`config.mk`:
```
export PLATFORM = asap7
export DESIGN_NAME = param_loader
export DESIGN_NICKNAME = d
export VERILOG_FILES = /design/src/rtl/param_loader.sv
export SDC_FILE = /design/constraint.sdc
export NUM_CORES = 1
export LEC_CHECK = 0
export BUFFER_PORTS_ARGS = -buffer_cell BUFx2_ASAP7_75t_R
export CORE_MARGIN = 2
export CORE_UTILIZATION = 54
export CORNER = WC
export DETAILED_ROUTE_END_ITERATION = 8
export PLACE_DENSITY = 0.9
export SYNTH_ARGS = -nofsm -noshare
export SYNTH_HDL_FRONTEND = slang
export SYNTH_SLANG_ARGS = --single-unit
```
`constraint.sdc`:
```
# times in ps, capacitances in fF
create_clock -name CLK -period 370 [get_ports CLK]
set_input_delay 18.5 -clock CLK [delete_from_list [all_inputs] [get_ports CLK]]
set_output_delay 18.5 -clock CLK [all_outputs]
set_load 1 [all_outputs]
```
`src/rtl/param_loader.sv`:
```
// Framed byte-stream loader for the risk core's mu/sigma/S operands.
// Validates pad bits and XOR checksum, then commits the new set once the core is idle.
module param_loader #(
   parameter logic [7:0] HDR     = 8'hA5,
   parameter int         TIMEOUT = 1024
) (
   input  logic        CLK,
   input  logic        RST_N,
   input  logic [7:0]  iData,
   input  logic        iValid,
   output logic        oReady,
   input  logic        iBusy,
   output logic [17:0] oMu,
   output logic [17:0] oSigma,
   output logic [17:0] oS,
   output logic        oLoad,
   output logic        oErr,
   output logic [1:0]  oErrCode
);

   localparam int GW = (TIMEOUT > 2) ? $clog2(TIMEOUT) : 1;
   localparam logic [GW-1:0] GAP_LAST = GW'(TIMEOUT - 2);

   typedef enum logic [1:0] {IDLE, PAYLOAD, CSUM, COMMIT} stateT;

   stateT          state, stateNext;
   logic [3:0]     idx;
   logic [7:0]     acc;
   logic           padFlag;
   logic [GW-1:0]  gap;
   logic [53:0]    shadow;
   logic           xfer, timeUp, csumBad, padPos;

   assign xfer    = iValid & oReady;
   assign timeUp  = !xfer && (gap == GAP_LAST);
   assign csumBad = (iData != acc);
   assign padPos  = (idx == 4'd0) || (idx == 4'd3) || (idx == 4'd6);

   // NOTE: sequential state uses non-blocking assignments so every register samples pre-edge values.
   always_ff @(posedge CLK or negedge RST_N) begin
      if (!RST_N) state <= IDLE;
      else        state <= stateNext;
   end

   // NOTE: default assignment first so no path leaves stateNext unassigned (no latch).
   always_comb begin
      stateNext = state;
      unique case (state)
         IDLE:    if (xfer && iData == HDR) stateNext = PAYLOAD;
         PAYLOAD: if (xfer && idx == 4'd8) stateNext = CSUM;
                  else if (timeUp)          stateNext = IDLE;
         CSUM:    if (xfer)                 stateNext = (csumBad || padFlag) ? IDLE : COMMIT;
                  else if (timeUp)          stateNext = IDLE;
         COMMIT:  if (!iBusy)               stateNext = IDLE;
         default:                           stateNext = IDLE;
      endcase
   end

   always_comb begin
      oReady = 1'b1;
      if (state == COMMIT) oReady = 1'b0;
   end

   always_ff @(posedge CLK or negedge RST_N) begin
      if (!RST_N) begin
         idx      <= '0;
         acc      <= '0;
         padFlag  <= 1'b0;
         gap      <= '0;
         oMu      <= '0;
         oSigma   <= '0;
         oS       <= '0;
         oLoad    <= 1'b0;
         oErr     <= 1'b0;
         oErrCode <= 2'b00;
      end else begin
         oLoad <= 1'b0;
         oErr  <= 1'b0;
         unique case (state)
            IDLE: begin
               if (xfer && iData == HDR) begin
                  idx     <= '0;
                  acc     <= '0;
                  padFlag <= 1'b0;
                  gap     <= '0;
               end
            end
            PAYLOAD: begin
               if (xfer) begin
                  idx     <= idx + 4'd1;
                  acc     <= acc ^ iData;
                  padFlag <= padFlag | (padPos & (|iData[7:2]));
                  gap     <= '0;
               end else begin
                  gap <= gap + GW'(1);
                  if (timeUp) begin
                     oErr     <= 1'b1;
                     oErrCode <= 2'b11;
                  end
               end
            end
            CSUM: begin
               if (xfer) begin
                  gap <= '0;
                  if (csumBad) begin
                     oErr     <= 1'b1;
                     oErrCode <= 2'b01;
                  end else if (padFlag) begin
                     oErr     <= 1'b1;
                     oErrCode <= 2'b10;
                  end
               end else begin
                  gap <= gap + GW'(1);
                  if (timeUp) begin
                     oErr     <= 1'b1;
                     oErrCode <= 2'b11;
                  end
               end
            end
            COMMIT: begin
               if (!iBusy) begin
                  oMu    <= shadow[53:36];
                  oSigma <= shadow[35:18];
                  oS     <= shadow[17:0];
                  oLoad  <= 1'b1;
               end
            end
            default: ;
         endcase
      end
   end

   // NOTE: shadow is pure data, fully rewritten by every frame, so it carries no reset.
   // Pad bytes contribute only their two value bits, packing the three operands into 54 bits.
   always_ff @(posedge CLK) begin
      if (state == PAYLOAD && xfer) begin
         if (padPos) shadow <= {shadow[51:0], iData[1:0]};
         else        shadow <= {shadow[45:0], iData};
      end
   end

endmodule

```
==> results.md <==
- Design Area, Final: 130.5 sq um
- Clock sink count: 137
- Top-count cell post-synth: INVx1
- Largest net degree at the start of global routing: 43
- Wire length on M2: 774 microns
- Post-Route WL: 2333 microns
- Grt ovf: 0
- Clk Latency, worst-skew pair: 124 ps
- Failing checks: negative setup slack
- Yosys reg bits: 137
- CP endpoint kind: flip-flop
- Final setup viols: 130
- H-tree lvl count: 4
- Clock skew: 8.303 ps
- Routed vias/inst: 7.110
- Reg-to-Reg Start: state[1]
- Share of the synthesized area in the top cell type: 30.73%
- Placed cell area: 116.4 sq um
- Avg WL per Cell: 2.142 microns
- Outcome: complete, but fails checks
- Cells after DPL: 997
- Fraction of layout cells with a size suffix above 1: 41.56%
- Hold_ws: 1.465 ps
- WL M3: 1242 microns
- Synthesized area: 102.4 sq um
- R2r endpoint: oSigma[2]
- CP Max Fanout: 8
- TNS Setup: -2541 ps
- Initial Utilization: 55.30%
- Ys flop type: DFFASRHQNx1
- Clk slew on worst S/H paths: 23 ps
- Initial detailed-routing violation count: 211
- Power Total: 2.044 mW
- DIE HEIGHT: 17.77 microns
- Layout area overhead: 27.50%
- Slew Viols, Final: 0
- # port buffers: 70
- Min cycle time layout: 407.4 ps
- Max-cap viol count: 0
- Placer congestion estimate: 0.5657
- Syn Inst Count: 728
- Inserted Diodes: 0
- Largest area contributor in the netlist: DFFASRHQNx1
- WS Path Type: reg -> reg
- Total CTS buffers: 17
- Peak VDD IR: 5.313 mV
- Vias in the first global route: 6968
- DP HPWL: 1477 microns
- Fmax: 2.455 GHz
- Hold Violations, Final: 0
- WL M4: 267 microns
- DRC: 0
- Longest Clk Path Bufs: 2
- I/O pin cnt: 71
- Distinct cells, synth: 39
- Die W: 17.77 microns
- Vias after detailed routing: 7743
- CP startpoint kind: flip-flop
- Hold/Removal Path Class: in -> async
- Yosys warning total: 1
- R2R Setup Slk: -37 ps
- P per Cell Area: 15660 nW/um^2
- Drt pass-1 iters: 5
- Detail Route Antenna Nets: 0
- Async set-reset flop share out of synthesis: 60.58%
- WP data arrival: 497 ps
- Root buffer cell: BUFx4
- Setup ws final: -37.36 ps
- Area of the core: 185.2 sq um
- Final period util: 110.1%
- FF-to-FF path depth: 6
- LEAKAGE: 1496 nW
- Syn Area/Cell: 0.1407 sq um
- GR Util All Layers: 8.380%
- Worst EP required: 459 ps
- Row cnt: 50
- First-pass GRT wire length: 3508 microns
- RSZ-0062 raised after global routing: true
- Sequential share of the synthesized area: 46.11%
- Final non-filler cell total: 1089
- CTS tree: built
- Synth area leaders: DFFASRHQNx1 31%, DFFHQNx1 15%, AOI211x1 8.5%
- Post-layout net count: 988
- Relative slew margins: 48.47%
- Slew @ Worst Pin: 164.9 ps
- Top cells by count, synth: 133 x INVx1, 83 x DFFASRHQNx1, 62 x OA21x2, 61 x NAND2x1, 60 x AO21x1
- Die area: 315.8 sq um
==> stage by stage <==
stage,worst slack [ps],utilization (%)
global route,-43.41,70.50
floorplan,-44.82,-
finish,-37.36,70.50
CTS,-31.76,68.36
detailed placement,-41.37,62.84
global placement,-38.16,62.84
==> logic make-up (layout without fill, tap and decap cells) <==
| family | count (synthesis) | count (layout) | synth area share (%) |
|---|---|---|---|
| compound gates | 250 | 250 | 29.23 |
| simple gates | 138 | 138 | 12.54 |
| flops | 137 | 137 | 46.11 |
| xor+xnor | 11 | 11 | 1.723 |
| other cells | 1 | 83 | 0.04272 |
| buf+inv | 191 | 370 | 10.35 |
==> metal layers <==
| metal | GRT usage (%) | vias to the layer above | share of wire (%) |
|---|---|---|---|
| M1 | - | 2858 | - |
| M2 | 18.79 | 4188 | 33 |
| M3 | 17.63 | 630 | 53 |
| M4 | 2.435 | 67 | 11 |
| M5 | 1.763 | 0 | 2.0 |
| M6 | 0 | 0 | 0 |
| M7 | 0 | - | 0 |
==> worst max-delay path, stage by stage (launching register included) <==
cell and delay [ps]:
DFFASRHQNx1 107, BUFx3 50, OR3x2 94, BUFx6f 47, INVx6 15, BUFx12f 27, OA21x2 31
==> cell usage in the layout, fill, tap and decap left out, types with 4 or more instances in the layout <==
master       netlist  routed
AOI211x1          50      50
INVx1            133     131
AO21x1            60      59
BUFx12f            0      15
BUFx4              0       7
OA211x2           55      55
BUFx2             44     139
AOI21x1            6       6
BUFx4f             3       5
TIEHIx1            1      83
OA21x2            62      62
NAND2x1           61      50
XOR2x2             9       9
DFFASRHQNx1       83      83
AND3x1            15      13
OR4x1              4       4
INVx3              0       4
NAND2x2            0      11
AND4x1             4       4
BUFx10             0      18
AND2x2             9       8
OR3x1             12      10
AO221x1            7       7
NOR2x1            10      10
BUFx6f             4      22
BUFx3              6      20
DFFHQNx1          54      54
OAI21x1            5       5
OR2x2              8       8
==> power breakdown <==
group / internal (mW) / switching [mW] / total (mW) / leakage [nW]
logic: 0.513 / 0.445 / 0.958 / 1040
registers: 0.613 / 0.139 / 0.753 / 362
clock network: 0.200 / 0.133 / 0.333 / 97.6
total: 1.33 / 0.717 / 2.04 / 1500
==> state kept, by name, indices dropped and copies added (netlist names) <==
name,count
acc,8
gap,10
idx,4
oErr,1
oErrCode,2
oLoad,1
oMu,18
oS,18
oSigma,18
padFlag,1
shadow,54
state,2
==> how the worst max path moves through the flow <==
stage / start / to / cells after the start
2_1_floorplan: gap[2] / gap[9] / 6
3_5_place_dp: state[1] / shadow[6] / 7
4_1_cts: state[1] / idx[3] / 6
5_1_grt: state[0] / oSigma[2] / 6
3_3_place_gp: state[1] / shadow[6] / 7
6_report: state[1] / oSigma[2] / 6
==> final cells by class <==
cell class / instances / area, sq um
fillers: 747 / 54.62
flip-flops and latches: 137 / 47.21
multi-input cells: 399 / 45.65
repair buffers: 202 / 19.90
inverters: 134 / 6.007
clock buffers: 27 / 4.622
tie cells: 83 / 3.630
well taps: 100 / 2.916
clock inverters: 5 / 0.4082
repair inverters: 2 / 0.2041
==> what timing repair did <==
| item | 4_1_cts | 5_1_grt |
|---|---|---|
| pin swaps | 16 | 15 |
| hold endpoints to repair | 104 | 0 |
| setup endpoints to repair | 132 | 133 |
| setup buffers | 9 | 13 |
| cloned | 10 | 9 |
| gates resized for setup | 41 | 58 |
| hold buffers | 21 | 0 |
No activity file was read; power rests on OpenSTA's default activity.
